## src/rtl/compound_acc_pkg.sv

```systemverilog
// rtl/compound_acc_pkg.sv - opcode/state types shared by the compound-assignment engine
package compound_acc_pkg;

  typedef enum logic [3:0] {
    OP_ADD  = 4'd0,
    OP_SUB  = 4'd1,
    OP_MUL  = 4'd2,
    OP_DIV  = 4'd3,
    OP_MOD  = 4'd4,
    OP_AND  = 4'd5,
    OP_OR   = 4'd6,
    OP_XOR  = 4'd7,
    OP_SHL  = 4'd8,
    OP_SHR  = 4'd9,
    OP_ASHL = 4'd10,
    OP_ASHR = 4'd11,
    OP_LOAD = 4'd12
  } cmd_op_e;

  typedef enum logic [1:0] {
    ST_IDLE   = 2'd0,
    ST_DIVIDE = 2'd1,
    ST_RESP   = 2'd2
  } state_e;

  localparam int unsigned OP_LAST_LEGAL = 12;

endpackage

```

## src/rtl/compound_acc_divider.sv

```systemverilog
// rtl/compound_acc_divider.sv - WIDTH-cycle unsigned restoring divider
module compound_acc_divider #(
  parameter int WIDTH = 8
) (
  input  logic             clk,
  input  logic             rst_n,
  input  logic             start,
  input  logic [WIDTH-1:0] dividend,
  input  logic [WIDTH-1:0] divisor,
  output logic             busy,
  output logic             done,
  output logic [WIDTH-1:0] quotient,
  output logic [WIDTH-1:0] remainder
);

  localparam int CW = $clog2(WIDTH + 1);

  logic [CW-1:0]    cnt;
  logic [WIDTH-1:0] rem_q;
  logic [WIDTH-1:0] quo_q;
  logic [WIDTH-1:0] dvs_q;
  logic [WIDTH:0]   trial;
  logic [WIDTH:0]   diff;
  logic             fits;

  // One restoring step; quotient/remainder show the post-step values so the
  // final step's result is usable on the same edge that retires it.
  always_comb begin
    trial     = {rem_q, quo_q[WIDTH-1]};
    diff      = trial - {1'b0, dvs_q};
    fits      = ~diff[WIDTH];
    remainder = fits ? diff[WIDTH-1:0] : trial[WIDTH-1:0];
    quotient  = {quo_q[WIDTH-2:0], fits};
  end

  assign busy = (cnt != '0);
  assign done = (cnt == CW'(1));

  // Load operands on start, then advance one quotient bit per cycle.
  always_ff @(posedge clk or negedge rst_n) begin
    if (!rst_n) begin
      cnt   <= '0;
      rem_q <= '0;
      quo_q <= '0;
      dvs_q <= '0;
    end else if (start) begin
      cnt   <= CW'(WIDTH);
      rem_q <= '0;
      quo_q <= dividend;
      dvs_q <= divisor;
    end else if (busy) begin
      cnt   <= cnt - CW'(1);
      rem_q <= remainder;
      quo_q <= quotient;
    end
  end

endmodule

```

## src/rtl/compound_acc_unit.sv

```systemverilog
// rtl/compound_acc_unit.sv - compound-assignment accumulator engine; DIV/MOD enabled by COMPOUND_ACC_DIV_EN
module compound_acc_unit
  import compound_acc_pkg::*;
#(
  parameter int WIDTH = 8
) (
  input  logic             clk,
  input  logic             rst_n,
  input  logic             cmd_valid,
  output logic             cmd_ready,
  input  logic [3:0]       cmd_op,
  input  logic [WIDTH-1:0] cmd_operand,
  output logic             rsp_valid,
  input  logic             rsp_ready,
  output logic [WIDTH-1:0] rsp_data,
  output logic             rsp_err,
  output logic [WIDTH-1:0] acc
);

  state_e           state;
  state_e           state_n;
  cmd_op_e          op;
  logic [WIDTH-1:0] alu_res;
  logic             alu_err;
  logic             div_start;

  assign op = cmd_op_e'(cmd_op);

`ifdef COMPOUND_ACC_DIV_EN
  logic             div_busy;
  logic             div_done;
  logic             div_is_mod;
  logic [WIDTH-1:0] div_quo;
  logic [WIDTH-1:0] div_rem;

  compound_acc_divider #(.WIDTH(WIDTH)) u_divider (
    .clk       (clk),
    .rst_n     (rst_n),
    .start     (div_start),
    .dividend  (acc),
    .divisor   (cmd_operand),
    .busy      (div_busy),
    .done      (div_done),
    .quotient  (div_quo),
    .remainder (div_rem)
  );
`endif

  // Single-cycle operators; anything unhandled here (illegal opcode, zero or
  // disabled divide) is rejected and leaves acc untouched.
  always_comb begin
    alu_res = acc;
    alu_err = 1'b0;
    case (op)
      OP_ADD:          alu_res = acc + cmd_operand;
      OP_SUB:          alu_res = acc - cmd_operand;
      OP_MUL:          alu_res = acc * cmd_operand;
      OP_AND:          alu_res = acc & cmd_operand;
      OP_OR:           alu_res = acc | cmd_operand;
      OP_XOR:          alu_res = acc ^ cmd_operand;
      OP_SHL, OP_ASHL: alu_res = acc << cmd_operand;
      OP_SHR:          alu_res = acc >> cmd_operand;
      OP_ASHR:         alu_res = $unsigned($signed(acc) >>> cmd_operand);
      OP_LOAD:         alu_res = cmd_operand;
      default:         alu_err = 1'b1;
    endcase
  end

  // Next-state and handshake outputs; cmd_ready depends on state only.
  always_comb begin
    state_n   = state;
    cmd_ready = 1'b0;
    rsp_valid = 1'b0;
    div_start = 1'b0;
    case (state)
      ST_IDLE: begin
        cmd_ready = 1'b1;
        if (cmd_valid) begin
          state_n = ST_RESP;
`ifdef COMPOUND_ACC_DIV_EN
          if ((op == OP_DIV || op == OP_MOD) && cmd_operand != '0) begin
            div_start = 1'b1;
            state_n   = ST_DIVIDE;
          end
`endif
        end
      end
`ifdef COMPOUND_ACC_DIV_EN
      ST_DIVIDE: begin
        if (div_done) begin
          state_n = ST_RESP;
        end else if (!div_busy) begin
          state_n = ST_IDLE;
        end
      end
`endif
      ST_RESP: begin
        rsp_valid = 1'b1;
        if (rsp_ready) begin
          state_n = ST_IDLE;
        end
      end
      default: state_n = ST_IDLE;
    endcase
  end

  // State register.
  always_ff @(posedge clk or negedge rst_n) begin
    if (!rst_n) begin
      state <= ST_IDLE;
    end else begin
      state <= state_n;
    end
  end

  // Accumulator and response registers; response fields only change on a
  // new result, so they hold steady throughout RESP.
  always_ff @(posedge clk or negedge rst_n) begin
    if (!rst_n) begin
      acc      <= '0;
      rsp_data <= '0;
      rsp_err  <= 1'b0;
`ifdef COMPOUND_ACC_DIV_EN
      div_is_mod <= 1'b0;
`endif
    end else if (state == ST_IDLE && cmd_valid) begin
      if (div_start) begin
`ifdef COMPOUND_ACC_DIV_EN
        div_is_mod <= (op == OP_MOD);
`endif
      end else begin
        if (!alu_err) begin
          acc <= alu_res;
        end
        rsp_data <= alu_res;
        rsp_err  <= alu_err;
      end
    end
`ifdef COMPOUND_ACC_DIV_EN
    else if (state == ST_DIVIDE && div_done) begin
      acc      <= div_is_mod ? div_rem : div_quo;
      rsp_data <= div_is_mod ? div_rem : div_quo;
      rsp_err  <= 1'b0;
    end
`endif
  end

endmodule

```

## config.mk

```make
export PLATFORM = ihp-sg13g2
export DESIGN_NAME = compound_acc_unit
export DESIGN_NICKNAME = d
export VERILOG_FILES = /design/src/rtl/compound_acc_pkg.sv /design/src/rtl/compound_acc_divider.sv /design/src/rtl/compound_acc_unit.sv
export SDC_FILE = /design/constraint.sdc
export NUM_CORES = 1
export LEC_CHECK = 0
export BUFFER_PORTS_ARGS = -buffer_cell sg13g2_buf_2
export CAP_MARGIN = 10
export CORE_MARGIN = 24
export CORE_UTILIZATION = 25
export DETAILED_ROUTE_END_ITERATION = 16
export PLACE_DENSITY_LB_ADDON = 0.12
export SYNTH_ARGS = -nofsm -noshare
export SYNTH_HDL_FRONTEND = slang
export SYNTH_HIERARCHICAL = 1
export SYNTH_SLANG_ARGS = --single-unit
```

## constraint.sdc

```tcl
create_clock -name clk -period 1.8 [get_ports clk]
set_clock_uncertainty 0.2 [all_clocks]
set_input_delay 0.18 -clock clk [delete_from_list [all_inputs] [get_ports clk]]
set_output_delay 0.18 -clock clk [all_outputs]
set_load 0.02 [all_outputs]
```

==> impl_metrics.tcl, run 1 <==
set metrics [dict create \
    hp-class "primary input to async pin" \
    leakage_nw 1023 \
    taps 0 \
    violations "negative setup slack" \
    ant_nets 0 \
    r2r_cells 13 \
    cts.clk_slew.worst_paths_ps 30 \
    irDropWorstVdd_v 0.005393 \
    drt-initial-drc-count 259 \
    cp-end-kind "flop" \
    report.final.slew_viol_count 0 \
    crit_type "flop to flop" \
    maxCapViolCount 0 \
    clock-sinks 18 \
    io_pins 35 \
    viasPerCell 5.758 \
    finalHoldViolCount 0 \
    diodes 0 \
    mostFrequentLayoutCells "buf_1, buf_2, nand2_1, xnor2_1, o21ai_1" \
    cpLargestDelayFamily "compound AO/OA/AOI/OAI gates" \
    drc 0 \
    status "complete, but fails checks" \
    seq_area_frac_synth 0.1370 \
    ys_ff_latch 18 \
    rsz0062_at_grt "yes" \
    wire_per_inst_um 26.54 \
    r2r_end "rsp_data[6]" \
    dieArea_um2 43450 \
    coreArea_um2 24850 \
    cp-start-kind "flop" \
    postSynthNetCount 588 \
    antenna_found_initial 0 \
    start_util 0.2590 \
    grt_pass1_wl_um 33290 \
    drv_fanout 0 \
    path_common_cell "o21ai_1" \
    grt_max_degree 9 \
    synth_cell_types 35 \
    max_stage_delay_ps 250 \
    fp.dieH_um 208.4 \
    vias 4745 \
    rows 41 \
    h-tree-depth 2 \
    die_x_um 208.4 \
    grt.overflow.total 0 \
    syn_to_final_growth_pct 40.09 \
    fin_crit_ps 2042 \
    finalNonFillerCells 824 \
    worst_slew_margin_rel 0.9054 \
    root_buffer "buf_8" \
    r2r_start "acc[1]" \
    slowest_stage "dfrbpq_2" \
    netlist_area_um2 6436 \
    grtUsageTotal 0.06652 \
    avgSynthCellArea_um2 11.25 \
    final_common_cell "buf_1" \
    synth_warnings 3 \
    port_buffers 34 \
    layout.nets 839 \
    gp_congestion 0.4936 \
    tightest_slew_ps 237.1 \
    cellPowerDensity_nw_per_um2 524.1 \
    path_depth 13 \
    cts_tree "built" \
    clock_path_buffers 2 \
    dp_cells 803 \
    fin_crit_sh 1.134 \
    drive_above_1_share 0.2027 \
    worstPathArrival_ps 1850 \
    dp_hpwl_um 18370 \
    setup_slack_ps -241.8 \
    cts-buffers-inserted 5 \
    startpoint "acc[1]" \
    syn_inst 572 \
    cp_max_fo 5 \
    drtPass1Iterations 4 \
    worstPathCellList "buf_8, and4_1, a22oi_1, o21ai_1, a21oi_1, o21ai_1, xor2_1, a21o_1, nand2b_1, xnor2_1, a221oi_1, buf_2, o21ai_1" \
    r2r_slack_ps -240 \
    crit_buf_inv 2 \
    crit_required_ps 1610 \
    hold_ws_ps 64.03 \
    insertion_delay_ps 140 \
    setup_violations 10 \
    routed_wl_um 21870 \
    fmaxAchievable_mhz 489.8 \
    grt_pass1_vias 4993 \
]
## kinds of logic after synthesis
kind of cell / share of synthesized area
simple gates: 0.3420
compound gates: 0.2331
buf+inv: 0.1018
xor+xnor: 0.1579
flops: 0.1370
mux: 0.02820
## Yosys cell counts, drive strengths merged
master  instances  share of area
a21oi          49          0.069
nand4          12          0.020
buf            58          0.087
mux2           10          0.028
nand2          72          0.082
nor2b           9          0.013
o21ai          55          0.078
nor2           55          0.062
dfrbpq         18           0.14
or3             3         0.0059
and2           15          0.021
nand3          17          0.024
and3            9          0.018
a22oi          21          0.035
nor3           20          0.030
and4            4         0.0090
nor4            7          0.015
nand2b         11          0.016
nand3b          2         0.0039
a221oi         20          0.045
xnor2          55           0.12
or2            15          0.021
inv            17          0.014
a21o            3         0.0059
xor2           15          0.034
## cell type report
type / instances / area, um2
Clock buffer: 6 / 125.2
Clock inverter: 2 / 10.89
Fill cell: 1742 / 15830
Inverter: 17 / 96.16
Multi-Input combinational cell: 479 / 5059
Sequential cell: 18 / 890.9
Timing Repair Buffer: 302 / 2834
## routing by layer
metal | wire (um) | track usage
Metal5 | 0 | 0
Metal4 | 593 | 0
Metal3 | 9815 | 0.1093
Metal2 | 11460 | 0.1623
## registers in the layout, indices dropped and copies added (netlist names)
register,flops
acc,8
state,1
rsp_err,1
rsp_data,8
## power breakdown
part	total, W	internal [W]	switching, W
combinational	0.00351	0.00167	0.00184
clock	0.000331	0.000214	0.000116
sequential	0.000881	0.000769	0.000112
total	0.00472	0.00265	0.00207
## timing repair
item / in CTS / in global routing
endpoints found under the setup margin: 16 / 16
pin swaps: 30 / 27
setup buffers: 8 / 9
endpoints found under the hold margin: 1 / 0
hold buffers: 1 / 0
resized for setup: 13 / 64
## per-stage QoR
stage	setup TNS [ps]	setup WS, ps	instance area (um2)	total power (W)	utilization
6_report	-1908	-241.8	9016	0.004725	0.3629
3_5_place_dp	-4179	-352.1	8359	0.004118	0.3364
4_1_cts	-2052	-222.8	8655	0.004571	0.3483
3_3_place_gp	-4566	-395.6	8359	0.004106	0.3364
5_1_grt	-3707	-409.4	9016	0.005116	0.3629
2_1_floorplan	-364.1	-108.9	6528	0.002901	-
## worst max path at each step
stage	to	slack (ps)
floorplan	acc[7]	-110
global placement	acc[6]	-400
detailed placement	acc[6]	-350
CTS	rsp_data[6]	-220
global route	rsp_data[6]	-410
finish	rsp_data[6]	-240
(Power assumes the default switching activity.)
==> run 2, diff against run 1 <==
--- a/config.mk
+++ b/config.mk
@@ -10,7 +10,9 @@
 export CORE_MARGIN = 24
 export CORE_UTILIZATION = 25
 export DETAILED_ROUTE_END_ITERATION = 16
+export HOLD_SLACK_MARGIN = 0.05
 export PLACE_DENSITY_LB_ADDON = 0.12
+export SLEW_MARGIN = 20
 export SYNTH_ARGS = -nofsm -noshare
 export SYNTH_HDL_FRONTEND = slang
 export SYNTH_HIERARCHICAL = 1
==> constraint.sdc (replaced) <==
create_clock -name clk -period 2.5 [get_ports clk]
set_clock_uncertainty 0.2 [all_clocks]
set_input_delay 0.25 -clock clk [delete_from_list [all_inputs] [get_ports clk]]
set_output_delay 0.25 -clock clk [all_outputs]
set_load 0.02 [all_outputs]
==> run 2 against run 1 <==
Cell count is 21% lower. Clock power is 30% lower. Fmax is 10% lower. Largest cell class unchanged. Sequential share of layout area rose by 2.5 points. Register-to-register slack improved by 460 ps. Worst setup slack gained 460 ps. The run now ends clean. Hold slack gained 20 ps. Critical path type unchanged. Critical endpoint is now acc[7].
==> impl_metrics.tcl, run 2 (synthesis results as in run 1) <==
set metrics [dict create \
    grtUsageTotal 0.06101 \
    dieArea_um2 43450 \
    antenna_found_initial 0 \
    rsz0062_at_grt "no" \
    insertion_delay_ps 140 \
    tightest_slew_ps 563.3 \
    coreArea_um2 24850 \
    fmaxAchievable_mhz 438.7 \
    drive_above_1_share 0.09313 \
    port_buffers 34 \
    cp_max_fo 7 \
    r2r_end "acc[7]" \
    worstPathCellList "buf_2, nand2_1, nor4_2, or2_1, a21oi_1, o21ai_1, and2_1, and3_1, o21ai_1, xnor2_1, xnor2_1, a221oi_1" \
    setup_tns_ps 0 \
    r2r_cells 12 \
    r2r_slack_ps 220 \
    grt.overflow.total 0 \
    drc 0 \
    worstPathArrival_ps 2070 \
    crit_buf_inv 1 \
    fin_crit_ps 2280 \
    clock_path_buffers 2 \
    final_common_cell "buf_1" \
    finalHoldViolCount 0 \
    layout.nets 671 \
    crit_type "flop to flop" \
    taps 0 \
    gp_congestion 0.4886 \
    clock-sinks 18 \
    r2r_start "acc[0]" \
    status "finished clean" \
    drt-initial-drc-count 313 \
    grt_max_degree 9 \
    cellPowerDensity_nw_per_um2 404.3 \
    cp-end-kind "flop" \
    viasPerCell 6.522 \
    irDropWorstVdd_v 0.01001 \
    cts_tree "built" \
    drtPass1Iterations 5 \
    final_area_um2 7118 \
    cpLargestDelayFamily "simple AND/OR/NAND/NOR gates" \
    h-tree-depth 2 \
    drv_fanout 0 \
    hold_path.startpoint "rsp_data[2]" \
    start_util 0.2590 \
    leakage_nw 1114 \
    vias 4272 \
    place_area_um2 6955 \
    rows 41 \
    root_buffer "buf_8" \
    fp.dieH_um 208.4 \
    reg.largest.list "acc: 8 flops, rsp_data: 8 flops" \
    diodes 0 \
    slowest_stage "dfrbpq_1" \
    worstHoldPathCells 2 \
    setup_slack_ps 220.5 \
    mostFrequentLayoutCells "buf_1, nand2_1, xnor2_1, nor2_1, o21ai_1" \
    fin_crit_sh 0.9118 \
    grt_pass1_vias 4210 \
    dp_hpwl_um 16590 \
    cts-buffers-inserted 5 \
    finalNonFillerCells 655 \
    pre_cts_ws_ps 143.4 \
    cp-start-kind "flop" \
    setup_violations 0 \
    max_stage_delay_ps 290 \
    hold_end "rsp_data[2]" \
    dp_cells 645 \
    die_x_um 208.4 \
    ant_nets 0 \
    report.final.slew_viol_count 0 \
    maxCapViolCount 0 \
    cts.clk_slew.worst_paths_ps 30 \
    crit_required_ps 2290 \
    grt_pass1_wl_um 30110 \
    io_pins 35 \
    hp-class "flop to flop" \
    routed_wl_um 20050 \
    wire_per_inst_um 30.61 \
    worst_slew_margin_rel 0.7753 \
    syn_to_final_growth_pct 10.60 \
]
[run 2: cell count changes in the layout (fill, tap and decap cells not counted), moves of 5 or more]
cell,delta
a21oi_1,+6
a21oi_2,-6
buf_1,-103
buf_2,-36
buf_4,-11
buf_8,-17
dfrbpq_1,+5
dfrbpq_2,-5
nand2_1,+9
nand2_2,-9
nor2_1,+7
nor2_2,-7
nor3_1,+7
nor3_2,-7
[run 2: metrics by stage]
stage               hold WS [ps]    util  power, W
floorplan                  120.3       -  0.002034
global placement           76.60  0.2799  0.002622
detailed placement         78.48  0.2799  0.002636
CTS                        85.71  0.2857  0.002881
global route               99.69  0.2865  0.003134
finish                     84.30  0.2865  0.002878
[run 2: how the worst max path moves through the flow]
stage / startpoint / end / cells past startpoint
2_1_floorplan: cmd_op[3] / rsp_data[7] / 13
3_3_place_gp: cmd_operand[1] / acc[7] / 13
3_5_place_dp: cmd_operand[3] / acc[7] / 13
4_1_cts: acc[1] / acc[7] / 12
5_1_grt: acc[0] / acc[7] / 12
6_report: acc[0] / acc[7] / 12
[run 2: worst reg2reg max path, stage delays in order, from the launching register on]
cell	delay, ps
dfrbpq_1	290
buf_2	170
nand2_1	130
nor4_2	170
or2_1	120
a21oi_1	110
o21ai_1	100
and2_1	160
and3_1	160
o21ai_1	80
xnor2_1	120
xnor2_1	150
a221oi_1	180
[run 2: layer usage]
metal,up-vias,wire length [um],global-route usage
Metal2,2014,10300,0.1470
Metal3,101,9247,0.1017
Metal1,2153,-,-
Metal4,4,453,0
Metal5,-,47,0
[run 2: final cells by class]
class / instances / area, um2
fillers: 1832 / 17730
multi-input cells: 479 / 4899
repair buffers: 134 / 1116
flip-flops and latches: 18 / 881.8
clock buffers: 5 / 117.9
inverters: 17 / 92.53
clock inverters: 2 / 10.89
[run 2: what timing repair did]
item	CTS	global route
hold endpoints to repair	1	0
hold buffers	1	0
endpoints found under the setup margin	0	2
gates resized for setup	0	2
setup buffers	0	2
[run 2: report_power, final]
part	total (W)	switching, W	internal (W)
Combinational	0.00200	0.00119	0.000812
Sequential	0.000643	0.0000966	0.000546
Clock	0.000231	0.0000808	0.000150
==> run 3, diff against run 2 <==
--- a/config.mk
+++ b/config.mk
@@ -12,6 +12,7 @@
 export DETAILED_ROUTE_END_ITERATION = 16
 export HOLD_SLACK_MARGIN = 0.05
 export PLACE_DENSITY_LB_ADDON = 0.12
+export RECOVER_POWER = 50
 export SLEW_MARGIN = 20
 export SYNTH_ARGS = -nofsm -noshare
 export SYNTH_HDL_FRONTEND = slang
==> run 3 against run 2 <==
Sequential share of layout area is essentially flat. Sequential power is essentially flat. Via count grew 0.28%. First-iteration DRC count shrank 7.3%. Routed wire length grew 0.36%. Clock power is essentially flat. Final area shrank 0.25%. Cell count is the same. Die area is the same. Hold slack is essentially flat. Sequential cell count is the same. Highest routed layer is now Metal4.
==> impl_metrics.tcl, run 3 (synthesis results as in run 1) <==
set metrics [dict create \
    rows 41 \
    finalNonFillerCells 655 \
    grt_pass1_wl_um 30110 \
    rsz0062_at_grt "no" \
    antenna_found_initial 0 \
    setup_slack_ps 233.7 \
    gp_congestion 0.4886 \
    cts-buffers-inserted 5 \
    layout.nets 671 \
    fmaxAchievable_mhz 441.2 \
    dieArea_um2 43450 \
    clock_path_buffers 2 \
    dp_cells 645 \
    crit_type "flop to flop" \
    taps 0 \
    syn_to_final_growth_pct 10.32 \
    drtPass1Iterations 5 \
    dp_hpwl_um 16590 \
    power_switching_w 0.001361 \
    fin_crit_ps 2266 \
    start_util 0.2590 \
    fill_cells 1836 \
    cellPowerDensity_nw_per_um2 402.8 \
    maxCapViolCount 0 \
    grt_max_degree 9 \
    worstPathArrival_ps 2060 \
    setup_tns_ps 0 \
    cts_tree "built" \
    cp-end-kind "flop" \
    crit_required_ps 2290 \
    cp_max_fo 7 \
    hp-class "flop to flop" \
    grt.overflow.total 0 \
    p_int_w 0.001498 \
    p_comb_frac 0.695 \
    finalHoldViolCount 0 \
    drive_above_1_share 0.07786 \
    wire_per_inst_um 30.73 \
    fp.dieH_um 208.4 \
    clock-sinks 18 \
    final_common_cell "buf_1" \
    hold_ws_ps 84.45 \
    report.final.slew_viol_count 0 \
    viasPerCell 6.540 \
    vias 4284 \
    setup_violations 0 \
    drc 0 \
    pwr-share-seq 0.224 \
    diodes 0 \
    irDropWorstVdd_v 0.009729 \
    port_buffers 34 \
    h-tree-depth 2 \
    coreArea_um2 24850 \
    worst_slew_margin_rel 0.7795 \
    routed_wl_um 20130 \
    status "finished clean" \
    fin_crit_sh 0.9065 \
    cts.clk_slew.worst_paths_ps 30 \
    mostFrequentLayoutCells "buf_1, nand2_1, xnor2_1, nor2_1, o21ai_1" \
    p_clk_frac 0.081 \
    root_buffer "buf_8" \
    swShare 0.4759 \
    grt_pass1_vias 4210 \
    ant_nets 0 \
    pre_cts_ws_ps 143.4 \
    reg.largest.list "acc: 8 flops, rsp_data: 8 flops" \
    total_power_w 0.002860 \
    io_pins 35 \
    insertion_delay_ps 140 \
    die_x_um 208.4 \
    grtUsageTotal 0.06101 \
    cp-start-kind "flop" \
    tightest_slew_ps 553.0 \
    leakage_nw 1114 \
    drt-initial-drc-count 290 \
    drv_fanout 0 \
]
run 3: path summary, 6_finish.rpt:
kind | from | end | slack [ps] | cells past startpoint
setup / recovery | acc[0] | acc[7] | 230 | 12
setup reg to reg | acc[0] | acc[7] | 230 | 12
hold / removal | rsp_data[3] | rsp_data[3] | 80 | 2
min in group asynchronous | rst_n | rsp_data[6] | 190 | 1
max in group asynchronous | rst_n | acc[6] | 1580 | 2
hold reg to reg | rsp_data[3] | rsp_data[3] | 80 | 2
run 3: final cells by class:
| class | instances | area, um2 | area share |
|---|---|---|---|
| Multi-Input combinational cell | 479 | 4899 | 0.6900 |
| Timing Repair Buffer | 134 | 1098 | 0.1546 |
| Sequential cell | 18 | 881.8 | 0.1242 |
| Clock buffer | 5 | 117.9 | 0.01661 |
| Inverter | 17 | 92.53 | 0.01303 |
| Clock inverter | 2 | 10.89 | 0.001533 |
run 3: metal layers:
metal / vias to the layer above / GRT usage / routed length [um]
Metal1: 2153 / - / -
Metal2: 2011 / 0.1470 / 10230
Metal3: 120 / 0.1017 / 9338
Metal4: 0 / 0 / 558
Metal5: - / 0 / 0
run 3: power groups by stage:
stage | registers (W) | clock network, W | logic (W)
after floorplan | 0.000649 | 0 | 0.00138
after global placement | 0.000653 | 0 | 0.00197
after detailed placement | 0.000649 | 0 | 0.00199
after CTS | 0.000648 | 0.000234 | 0.00200
final | 0.000641 | 0.000231 | 0.00199
after global routing | 0.000661 | 0.000245 | 0.00222
run 3: stage by stage:
stage / util / area (um2)
after floorplan: - / 6436
after global placement: 0.2799 / 6955
after detailed placement: 0.2799 / 6955
after CTS: 0.2857 / 7100
after global routing: 0.2857 / 7100
final: 0.2857 / 7100
run 3: worst max-delay path, stage by stage, from the launching register on:
cell	delay (ps)
dfrbpq_1	280
buf_2	170
nand2_1	130
nor4_2	170
or2_1	120
a21oi_1	110
o21ai_1	100
and2_1	160
and3_1	160
o21ai_1	80
xnor2_1	120
xnor2_1	150
a221oi_1	180
run 3: repair_timing:
action	4_1_cts	5_1_grt
setup buffers	0	2
endpoints found under the hold margin	1	0
hold buffers	1	0
gates resized for setup	0	2
endpoints found under the setup margin	0	2
